File: src/rtl/initial_logic_nvc_pkg.sv
// Shared definitions for the NVC ingress stage: control FSM encoding and a
// constant-evaluable clog2 used for parameter checking.
package initial_logic_nvc_pkg;

  typedef enum logic [1:0] {
    ST_RESET  = 2'd0,
    ST_INIT   = 2'd1,
    ST_IDLE   = 2'd2,
    ST_ACTIVE = 2'd3
  } state_e;

  function automatic int clog2_f(input int value);
    int result;
    int remaining;
    result    = 0;
    remaining = value - 1;
    while (remaining > 0) begin
      result++;
      remaining = remaining >> 1;
    end
    return result;
  endfunction

endpackage

File: src/rtl/initial_logic_nvc_fifo_param.sv
// Parametrised FIFO with occupancy flags and sticky error. FWFT=1 exposes the
// head word combinationally; FWFT=0 returns read data one cycle after a pop.
module fifo_param #(
  parameter int WIDTH = 6,
  parameter int AW    = 2,
  parameter bit FWFT  = 1'b0
) (
  input  logic             clk,
  input  logic             reset,
  input  logic             clear,
  input  logic             push,
  input  logic             pop,
  input  logic [WIDTH-1:0] din,
  input  logic [AW:0]      thresh,
  output logic [WIDTH-1:0] dout,
  output logic             valid,
  output logic             full,
  output logic             almost_full,
  output logic             error,
  output logic [AW:0]      count
);

  localparam logic [AW:0] DEPTH_C = {1'b1, {AW{1'b0}}};

  logic [WIDTH-1:0] mem_q [2**AW];
  logic [AW-1:0]    wr_ptr_q;
  logic [AW-1:0]    rd_ptr_q;
  logic [AW:0]      count_q;
  logic             error_q;
  logic             empty;
  logic             wr_ok;
  logic             rd_ok;

  assign empty       = (count_q == '0);
  assign full        = (count_q == DEPTH_C);
  assign almost_full = (count_q >= thresh);
  assign error       = error_q;
  assign count       = count_q;
  assign wr_ok       = push & ~full;
  assign rd_ok       = pop & ~empty;

  always_ff @(posedge clk or posedge reset) begin
    if (reset) begin
      wr_ptr_q <= '0;
      rd_ptr_q <= '0;
      count_q  <= '0;
      error_q  <= 1'b0;
    end else if (clear) begin
      wr_ptr_q <= '0;
      rd_ptr_q <= '0;
      count_q  <= '0;
      error_q  <= 1'b0;
    end else begin
      if (wr_ok) wr_ptr_q <= wr_ptr_q + 1'b1;
      if (rd_ok) rd_ptr_q <= rd_ptr_q + 1'b1;
      count_q <= count_q + {{AW{1'b0}}, wr_ok} - {{AW{1'b0}}, rd_ok};
      // Rejected operations latch the error until reset or re-init.
      if ((push && full) || (pop && empty)) error_q <= 1'b1;
    end
  end

  always_ff @(posedge clk) begin
    if (wr_ok && !clear) mem_q[wr_ptr_q] <= din;
  end

  generate
    if (FWFT) begin : g_fwft
      assign dout  = mem_q[rd_ptr_q];
      assign valid = ~empty;
    end else begin : g_reg
      logic [WIDTH-1:0] rdata_q;
      logic             valid_q;

      always_ff @(posedge clk or posedge reset) begin
        if (reset) begin
          rdata_q <= '0;
          valid_q <= 1'b0;
        end else if (clear) begin
          valid_q <= 1'b0;
        end else begin
          valid_q <= rd_ok;
          if (rd_ok) rdata_q <= mem_q[rd_ptr_q];
        end
      end

      assign dout  = rdata_q;
      assign valid = valid_q;
    end
  endgenerate

endmodule

File: src/rtl/initial_logic_nvc.sv
// Ingress stage: main FWFT FIFO dispatched by class bits into per-VC FIFOs
// through a one-word demux register, with a small control FSM.
module initial_logic_nvc
  import initial_logic_nvc_pkg::*;
#(
  parameter int DATA_WIDTH = 6,
  parameter int NUM_VC     = 2,
  parameter int VC_SEL_W   = 1,
  parameter int MAIN_AW    = 3,
  parameter int VC_AW      = 2
) (
  input  logic                             clk,
  input  logic                             reset,
  input  logic                             init,
  input  logic                             wr_enable,
  input  logic [DATA_WIDTH-1:0]            data_in,
  input  logic [NUM_VC-1:0]                pop_vc,
  input  logic [MAIN_AW:0]                 umbral_main,
  input  logic [NUM_VC*(VC_AW+1)-1:0]      umbral_vc,
  output logic [NUM_VC*DATA_WIDTH-1:0]     data_out_vc,
  output logic [NUM_VC-1:0]                valid_vc,
  output logic                             full_main,
  output logic                             empty_main,
  output logic                             almost_full_main,
  output logic                             error_main,
  output logic [NUM_VC-1:0]                full_vc,
  output logic [NUM_VC-1:0]                empty_vc,
  output logic [NUM_VC-1:0]                almost_full_vc,
  output logic [NUM_VC-1:0]                almost_empty_vc,
  output logic [NUM_VC-1:0]                error_vc,
  output logic [1:0]                       state,
  output logic                             idle
);

  localparam int VCW   = VC_AW + 1;
  localparam int SEL_N = 2**VC_SEL_W;

  generate
    if (VC_SEL_W != clog2_f(NUM_VC)) begin : g_sel_check
      $error("VC_SEL_W must equal clog2(NUM_VC)");
    end
  endgenerate

  state_e                  state_q, state_d;
  logic                    op_en, clear, any_busy, dispatch, head_valid;
  logic [MAIN_AW:0]        thr_main_q, main_count;
  logic [NUM_VC*VCW-1:0]   thr_vc_q, count_vc;
  logic [DATA_WIDTH-1:0]   head_word, demux_q;
  logic [VC_SEL_W-1:0]     dst;
  logic [SEL_N-1:0]        room;
  logic [NUM_VC-1:0]       pend_q, pend_d;

  assign op_en      = (state_q == ST_IDLE) || (state_q == ST_ACTIVE);
  assign clear      = (state_q == ST_INIT);
  assign dst        = head_word[DATA_WIDTH-1 -: VC_SEL_W];
  assign dispatch   = head_valid & op_en & room[dst];
  assign empty_main = (main_count == '0);
  assign any_busy   = ~empty_main | ~(&empty_vc) | (|pend_q);
  assign state      = state_q;
  assign idle       = (state_q == ST_IDLE);

  fifo_param #(.WIDTH(DATA_WIDTH), .AW(MAIN_AW), .FWFT(1'b1)) u_main (
    .clk(clk), .reset(reset), .clear(clear),
    .push(wr_enable & op_en), .pop(dispatch), .din(data_in),
    .thresh(thr_main_q), .dout(head_word), .valid(head_valid),
    .full(full_main), .almost_full(almost_full_main),
    .error(error_main), .count(main_count)
  );

  genvar gi;
  generate
    // Reserved pending slot counts against the threshold so a channel never overfills.
    for (gi = 0; gi < SEL_N; gi++) begin : g_room
      if (gi < NUM_VC) begin : g_act
        assign room[gi] = (count_vc[gi*VCW +: VCW] + {{VC_AW{1'b0}}, pend_q[gi]})
                          < thr_vc_q[gi*VCW +: VCW];
      end else begin : g_none
        assign room[gi] = 1'b0;
      end
    end

    for (gi = 0; gi < NUM_VC; gi++) begin : g_vc
      assign pend_d[gi]          = dispatch && (dst == VC_SEL_W'(gi));
      assign empty_vc[gi]        = (count_vc[gi*VCW +: VCW] == '0);
      assign almost_empty_vc[gi] = (count_vc[gi*VCW +: VCW] <= VCW'(1));

      fifo_param #(.WIDTH(DATA_WIDTH), .AW(VC_AW), .FWFT(1'b0)) u_vc (
        .clk(clk), .reset(reset), .clear(clear),
        .push(pend_q[gi]), .pop(pop_vc[gi] & op_en), .din(demux_q),
        .thresh(thr_vc_q[gi*VCW +: VCW]),
        .dout(data_out_vc[gi*DATA_WIDTH +: DATA_WIDTH]), .valid(valid_vc[gi]),
        .full(full_vc[gi]), .almost_full(almost_full_vc[gi]),
        .error(error_vc[gi]), .count(count_vc[gi*VCW +: VCW])
      );
    end
  endgenerate

  // Thresholds default to full depth so almost_full stays low until init loads them.
  always_ff @(posedge clk or posedge reset) begin
    if (reset) begin
      state_q    <= ST_RESET;
      thr_main_q <= {1'b1, {MAIN_AW{1'b0}}};
      thr_vc_q   <= {NUM_VC{{1'b1, {VC_AW{1'b0}}}}};
      pend_q     <= '0;
      demux_q    <= '0;
    end else begin
      state_q <= state_d;
      if (clear) begin
        thr_main_q <= umbral_main;
        thr_vc_q   <= umbral_vc;
      end
      pend_q <= clear ? '0 : pend_d;
      if (dispatch) demux_q <= head_word;
    end
  end

  always_comb begin
    state_d = state_q;
    if (init) begin
      state_d = ST_INIT;
    end else begin
      case (state_q)
        ST_RESET, ST_INIT: state_d = ST_IDLE;
        ST_IDLE:           if (any_busy) state_d = ST_ACTIVE;
        ST_ACTIVE:         if (!any_busy) state_d = ST_IDLE;
        default:           state_d = ST_RESET;
      endcase
    end
  end

endmodule
File: config.mk
export PLATFORM = asap7
export DESIGN_NAME = initial_logic_nvc
export DESIGN_NICKNAME = d
export VERILOG_FILES = /design/src/rtl/initial_logic_nvc_pkg.sv /design/src/rtl/initial_logic_nvc_fifo_param.sv /design/src/rtl/initial_logic_nvc.sv
export SDC_FILE = /design/constraint.sdc
export NUM_CORES = 1
export LEC_CHECK = 0
export BUFFER_PORTS_ARGS = -buffer_cell BUFx2_ASAP7_75t_R
export CORE_MARGIN = 2
export CORE_UTILIZATION = 29
export CORNER = TC
export CTS_CLUSTER_DIAMETER = 25
export CTS_CLUSTER_SIZE = 25
export DETAILED_ROUTE_END_ITERATION = 6
export GPL_TIMING_DRIVEN = 0
export PLACE_DENSITY = 0.44
export SLEW_MARGIN = 20
export SYNTH_ARGS = -nofsm -noshare
export SYNTH_HDL_FRONTEND = slang
export SYNTH_HIERARCHICAL = 1
export SYNTH_MINIMUM_KEEP_SIZE = 0
export SYNTH_SLANG_ARGS = --single-unit
export TNS_END_PERCENT = 20
File: constraint.sdc
# times in ps, capacitances in fF
create_clock -name clk -period 490 [get_ports clk]
set_clock_uncertainty 5 [all_clocks]
set_input_delay 98 -clock clk [delete_from_list [all_inputs] [get_ports clk]]
set_output_delay 98 -clock clk [all_outputs]
set_load 1 [all_outputs]
* Word-level counts from Yosys, hierarchy flattened
Memory sizes are Yosys's and may differ from the RTL's. A register that Yosys moved wholly into a read port is not among the register bits. Cells that the tools add are included.
Operators by class: $add $sub $neg 14, $mul 0, divide/modulo/power cells 0, $lt $le $gt $ge 8, eq/ne operators 8, shifts and indexed selects 0, muxes and demuxes 36, bitwise gates (word level) 22, reduce and logical (&&, ||, !) cells 35
Operators by type and width (count):
- two-way mux 2 bit | 12
- two-way mux 3 bit | 6
- nonzero test 2 bit | 9
- two-way mux 1 bit | 16
- adder 3 x 1 -> 3 bit | 4
- AND 1 bit | 11
- logical AND 1 bit | 11
- inverter 1 bit | 9
- adder 2 x 1 -> 2 bit (second input constant) | 4
- AND reduction 2 bit | 4
- adder 3 x 1 -> 3 bit (second input constant) | 2
- == test 3 bit (second input constant) | 2
- >= comparator 3 bit | 2
- <= comparator 3 x 1 -> 1 bit (second input constant) | 2
- logical NOT 3 bit | 2
- less-than comparator 3 bit | 2
- one-hot mux 2 bit (3 select lines) | 1
- subtractor 3 x 1 -> 3 bit | 2
- adder 4 x 1 -> 4 bit | 1
- == test 2 bit (second input constant) | 2
- == test 4 bit (second input constant) | 1
- >= comparator 4 bit | 1
- logical NOT 4 bit | 1
- logical OR 1 bit | 4
- other kinds (10) | 12
Word-level totals: flip-flop bits (word level) 49, latch bits 0, bits in writable memories 96, ROM bits 0, input bits 22, output and inout port bits 31, word-level logic and storage cells 145, memories 3
Memories:
- u_main.mem_q | words 8, bits a word 6, read ports 1, clocked after Yosys merged registers in 0, wr ports 1, RTL line initial_logic_nvc_fifo_param.sv:25 | logic [WIDTH-1:0] mem_q [2**AW];
- g_vc[0].u_vc.mem_q | words 4, bits a word 6, read ports 1, clocked after Yosys merged registers in 1, wr ports 1, RTL line initial_logic_nvc_fifo_param.sv:25
- g_vc[1].u_vc.mem_q | words 4, bits a word 6, read ports 1, clocked after Yosys merged registers in 1, wr ports 1, RTL line initial_logic_nvc_fifo_param.sv:25

* Depth between registers and ports, before layout
word-level depth 9, mapped depth 19, gate-level depth less buffers 17

* Hierarchy
Netlist, hierarchy kept.
Modules (own cells, without submodules):
- fifo_param at u_main | times used 1, cells each 381, area each 47.108 um2, seq. area each 18.167 um2
- fifo_param at g_vc[1].u_vc | times used 1, cells each 223, area each 28.810 um2, seq. area each 12.685 um2
- fifo_param at g_vc[0].u_vc | times used 1, cells each 223, area each 28.533 um2, seq. area each 12.685 um2
- initial_logic_nvc | times used 1, cells each 130, area each 16.869 um2, seq. area each 7.582 um2

* Worst setup path after synthesis
OpenSTA, ideal clock, no wires.
path type register -> register, from register u_main.rd_ptr_q[0], to register u_main.count_q[2] (netlist: u_main/count[2]), setup time 18.8 ps, arrival 540.8 ps, data required time 466.2 ps, path slack -74.6 ps, cell stages (with the launch flop) 19, path buffers 2, clock period less this slack 564.6 ps, path through DFFASRHQNx1 > BUFx2 > BUFx2 > NAND2x1 > OA211x2 > OR3x1 > OA21x2 > OA211x2 > AOI221x1 > NAND2x2 > INVx1 > INVx1 > OR2x2 > NAND2x1 > AOI21x1 > FAx1 > XNOR2x2 > XNOR2x2 > AND2x2
On the way: longest elaborated chain between the ends 7
RTL lines:
- start, declared | RTL line initial_logic_nvc_fifo_param.sv:27 | logic [AW-1:0] rd_ptr_q;
- start signal, assigned | RTL line initial_logic_nvc_fifo_param.sv:55 | if (rd_ok) rd_ptr_q <= rd_ptr_q + 1'b1;
- memory (8 x 6 bit)
- via head_word[5] | RTL line initial_logic_nvc.sv:48 | logic [DATA_WIDTH-1:0] head_word, demux_q;
- two-way mux 1 bit (not written as such) (2 in a row) | RTL line initial_logic_nvc.sv:56 | assign dispatch = head_valid & op_en & room[dst];
- AND 1 bit | RTL line initial_logic_nvc.sv:56
- via dispatch | RTL line initial_logic_nvc.sv:45 | logic op_en, clear, any_busy, dispatch, head_valid;
- AND 1 bit | RTL line initial_logic_nvc_fifo_param.sv:40 | assign rd_ok = pop & ~empty;
- subtractor 4 x 1 -> 4 bit | RTL line initial_logic_nvc_fifo_param.sv:56 | count_q <= count_q + {{AW{1'b0}}, wr_ok} - {{AW{1'b0}}, rd_ok};
- two-way mux 4 bit | RTL line initial_logic_nvc_fifo_param.sv:48 | end else if (clear) begin
- end signal, assigned | RTL line initial_logic_nvc_fifo_param.sv:56
- end, declared | RTL line initial_logic_nvc_fifo_param.sv:28 | logic [AW:0] count_q;
The timed path passes the listed nets, and every way through them passes these cells. The select of a mux whose other input is x is not followed. A chain may end at the register's enable or synchronous reset.

* Worst setup path in the final report
from register u_main.rd_ptr_q[1], to register u_main.count_q[2] (netlist: u_main/count[2])
The elaborated chain is that of the path after synthesis.

==> impl_metrics.env <==
export IMPL_timing_final_crit_period_ps=519
export IMPL_setup_ws_ps=-28.9
export IMPL_htreeDepth=4
export IMPL_cts_tree="done"
export IMPL_n_fill_cell=2107
export IMPL_ioPinCount=53
export IMPL_worst_slew_pin_slew_ps=195
export IMPL_dr_pass1_iters=5
export IMPL_worstHoldEndpoint="thr_main_q[2]"
export IMPL_yosysMostFrequentCell="INVx1"
export IMPL_rsz0062_at_grt="yes"
export IMPL_drive_gt1_share_pct=35.3
export IMPL_slew_headroom_pct=38.9
export IMPL_synthArstFlopShare_pct=38.9
export IMPL_port_buffers=52
export IMPL_wire_per_inst_microns=2.31
export IMPL_grt_overflow=0
export IMPL_syn_area_sq_um=121
export IMPL_cp_start_kind="register"
export IMPL_r2r_start="u_main/rd_ptr_q[1]"
export IMPL_dieArea_sq_um=598
export IMPL_place_ws_ps=-111
export IMPL_r2r_cells=17
export IMPL_clkSlewWorstSetupHoldPaths_ps=17
export IMPL_cts_buffers=17
export IMPL_area_growth_pct=15.6
export IMPL_power_density_nw_per_um2=12900
export IMPL_seq_area_frac_synth_pct=42.1
export IMPL_yosysWarnings=35
export IMPL_whs_path_depth=2
export IMPL_critical_path_class="reg2reg"
export IMPL_ir_drop_mv=3.29
export IMPL_vias=8436
export IMPL_coreArea_sq_um=412
export IMPL_required_ps=555
export IMPL_viasPerCell=6.69
export IMPL_cts_sinks=157
export IMPL_whs_ps=25.4
export IMPL_cts_path_max_buffers=2
export IMPL_drc_errors=0
export IMPL_syn_area_per_cell_sq_um=0.127
export IMPL_clockRootBuffer="BUFx4"
export IMPL_ys_seq_elements=157
export IMPL_grt_pass1_wl_microns=4430
export IMPL_synthFlopType="DFFHQNx1"
export IMPL_setup_viol=1
export IMPL_synthCells=957
export IMPL_hp_class="in2reg"
export IMPL_synthTopCellsByArea="DFFHQNx1 23%, DFFASRHQNx1 19%, INVx1 6.5%"
export IMPL_fp_dieW_microns=24.5
export IMPL_fmax_ghz=1.93
export IMPL_final_util_pct=34.0
export IMPL_num_nets_final=1123
export IMPL_gp_congestion=0.546
export IMPL_cp_arrival_ps=584
export IMPL_antenna_left=0
export IMPL_status="finished, violations left"
export IMPL_grt_usage_pct=6.06
export IMPL_synth_distinct_cells=43
export IMPL_max_cap_violations=0
export IMPL_place_hpwl_microns=2080
export IMPL_hold_violations=0
export IMPL_cp_max_fo=10
export IMPL_end_kind="register"
export IMPL_num_rows=75
export IMPL_p_leak_uw=0.122
export IMPL_routed_wirelength_microns=2910
export IMPL_drtIter0Drc=189
export IMPL_yosysTopAreaCell="DFFHQNx1"
export IMPL_drv_slew=0
export IMPL_violations="setup timing"
export IMPL_min_from="umbral_main[2]"
export IMPL_finalCritPeriodShare_pct=106
export IMPL_grt_max_degree=21
export IMPL_initial_core_util_pct=29.4
export IMPL_antenna_cells=0
export IMPL_first_global_vias=7849
export IMPL_r2r_setup_slack_ps=-29
export IMPL_r2r_end="u_main/count[2]"
export IMPL_die_height_microns=24.5
export IMPL_post_synth_top_area_fraction_pct=23.1
export IMPL_clk_latency_ps=89
export IMPL_synthTopCellsByCount="179 x INVx1, 96 x DFFHQNx1, 77 x AO21x1, 68 x NAND2x1, 61 x DFFASRHQNx1"
[layer usage]
metal	track usage, %	up-vias	routed length (microns)
M1	-	3401	-
M3	12.2	237	1440
M2	13.7	4747	1270
M7	0	-	0
M6	0	0	0
M4	2.08	51	139
M5	1.54	0	60
[per-stage QoR]
step	power, uW	instance area [sq um]	setup TNS [ps]	std cells
2_1_floorplan	1260	124	-47.1	1014
3_3_place_gp	1400	132	-225	1216
3_5_place_dp	1400	132	-228	1216
4_1_cts	1820	140	-33.6	1260
5_1_grt	1880	140	-45.5	1261
6_report	1800	140	-28.9	1261
[final cells by class]
type                    instances  area (sq um)  share of cell area, %
well taps                     150          4.37                   3.12
clock inverters                 7          1.14                  0.811
flip-flops and latches        157          51.1                   36.5
inverters                     183          8.21                   5.85
tie cells                      61          2.67                   1.90
multi-input cells             561          56.9                   40.6
plain buffers                  52          5.64                   4.02
repair buffers                 65          5.03                   3.59
clock buffers                  25          5.15                   3.67
[report_power, final]
| part | switching [uW] | total (uW) | internal (uW) | leakage, uW |
|---|---|---|---|---|
| combinational | 391 | 804 | 413 | 0.0816 |
| clock | 161 | 386 | 225 | 0.00855 |
| sequential | 65.8 | 612 | 546 | 0.0316 |
| total | 618 | 1800 | 1180 | 0.122 |
[cell families (layout without fill, tap and decap cells)]
kind of cell               count (synthesis)  count (layout)  synth area share [%]
adders and majority gates                  8               8                  1.05
buffers and inverters                    235             332                  10.9
xor gates and xnor gates                  18              18                  2.38
AOI/OAI and AO/OA                        247             247                  21.1
DFF                                      157             157                  42.1
other                                      4              61                 0.144
and+or+nand+nor                          288             288                  22.2
[what timing repair did]
| item | CTS | global route |
|---|---|---|
| gates resized for setup | 16 | 0 |
| pin swaps | 5 | 2 |
| setup buffers | 12 | 0 |
| hold endpoints to repair | 0 | 1 |
| hold buffers | 0 | 1 |
| endpoints found under the setup margin | 7 | 1 |
[state kept, by name, summed over array words and instances (netlist names)]
name and count:
u_main/error 1, thr_vc_q 6, g_vc.u_vc/mem_q 48, u_main/wr_ptr_q 3, g_vc.u_vc/dout 12, demux_q 6
g_vc.u_vc/rd_ptr_q 4, u_main/rd_ptr_q 3, u_main/count 4, g_vc.u_vc/count 6, u_main/mem_q 48, g_vc.u_vc/valid 2
thr_main_q 4, g_vc.u_vc/wr_ptr_q 4, state 2, g_vc.u_vc/error 2, pend_q 2
[how the worst max path moves through the flow]
| stage | from | slack [ps] | depth (start not counted) | end |
|---|---|---|---|---|
| detailed placement | u_main/rd_ptr_q[1] | -111 | 17 | u_main/count[2] |
| global route | u_main/rd_ptr_q[1] | -46 | 17 | u_main/count[2] |
| finish | u_main/rd_ptr_q[1] | -29 | 17 | u_main/count[2] |
| floorplan | u_main/rd_ptr_q[0] | -46 | 18 | u_main/count[2] |
| CTS | u_main/rd_ptr_q[0] | -34 | 18 | u_main/count[2] |
| global placement | u_main/rd_ptr_q[1] | -111 | 16 | u_main/count[2] |
[critical path: stages (launching register included)]
cell and delay, ps:
DFFASRHQNx1 60, BUFx6f 25, BUFx6f 22, OA211x2 39, OR3x1 30, OA21x2 25, OA211x2 41, AOI221x1 31
NAND2x2 18, INVx3 13, INVx3 10, OR2x2 26, NAND2x1 15, AOI21x1 16, FAx1 27, XNOR2x2 42
XNOR2x2 28, AND2x2 19
[layout by cell type, fill, tap and decap left out, types with 2 or more instances in the layout]
master        netlist  routed
AOI211x1            4       4
BUFx3               6      17
OR2x2               7       7
INVx3               2       5
TIEHIx1             4      61
XOR2x2              4       4
CKINVDCx5p33        0       2
NAND2x1            68      67
AND4x1             50      50
BUFx8               0       2
OA21x2             50      50
OAI21x1             3       3
OR3x2               2       2
INVx5               0       3
OA211x2            54      54
OR4x1               4       4
AO21x2             53      53
NAND2x2             5       6
DFFASRHQNx1        61      61
MAJx2               5       5
OR5x1              11      11
AND3x1             54      54
BUFx10              0      17
OR3x1              27      27
BUFx2              29      76
AO21x1             77      77
DFFHQNx1           96      96
INVx1             179     175
NOR2x1             22      21
XNOR2x2            14      14
BUFx12f             1       2
AND2x2             34      34
FAx1                3       3
INVx2               1       3
BUFx6f             13      19
BUFx24              0       2
BUFx4f              3       6
Power figures use the tool's default switching activity.
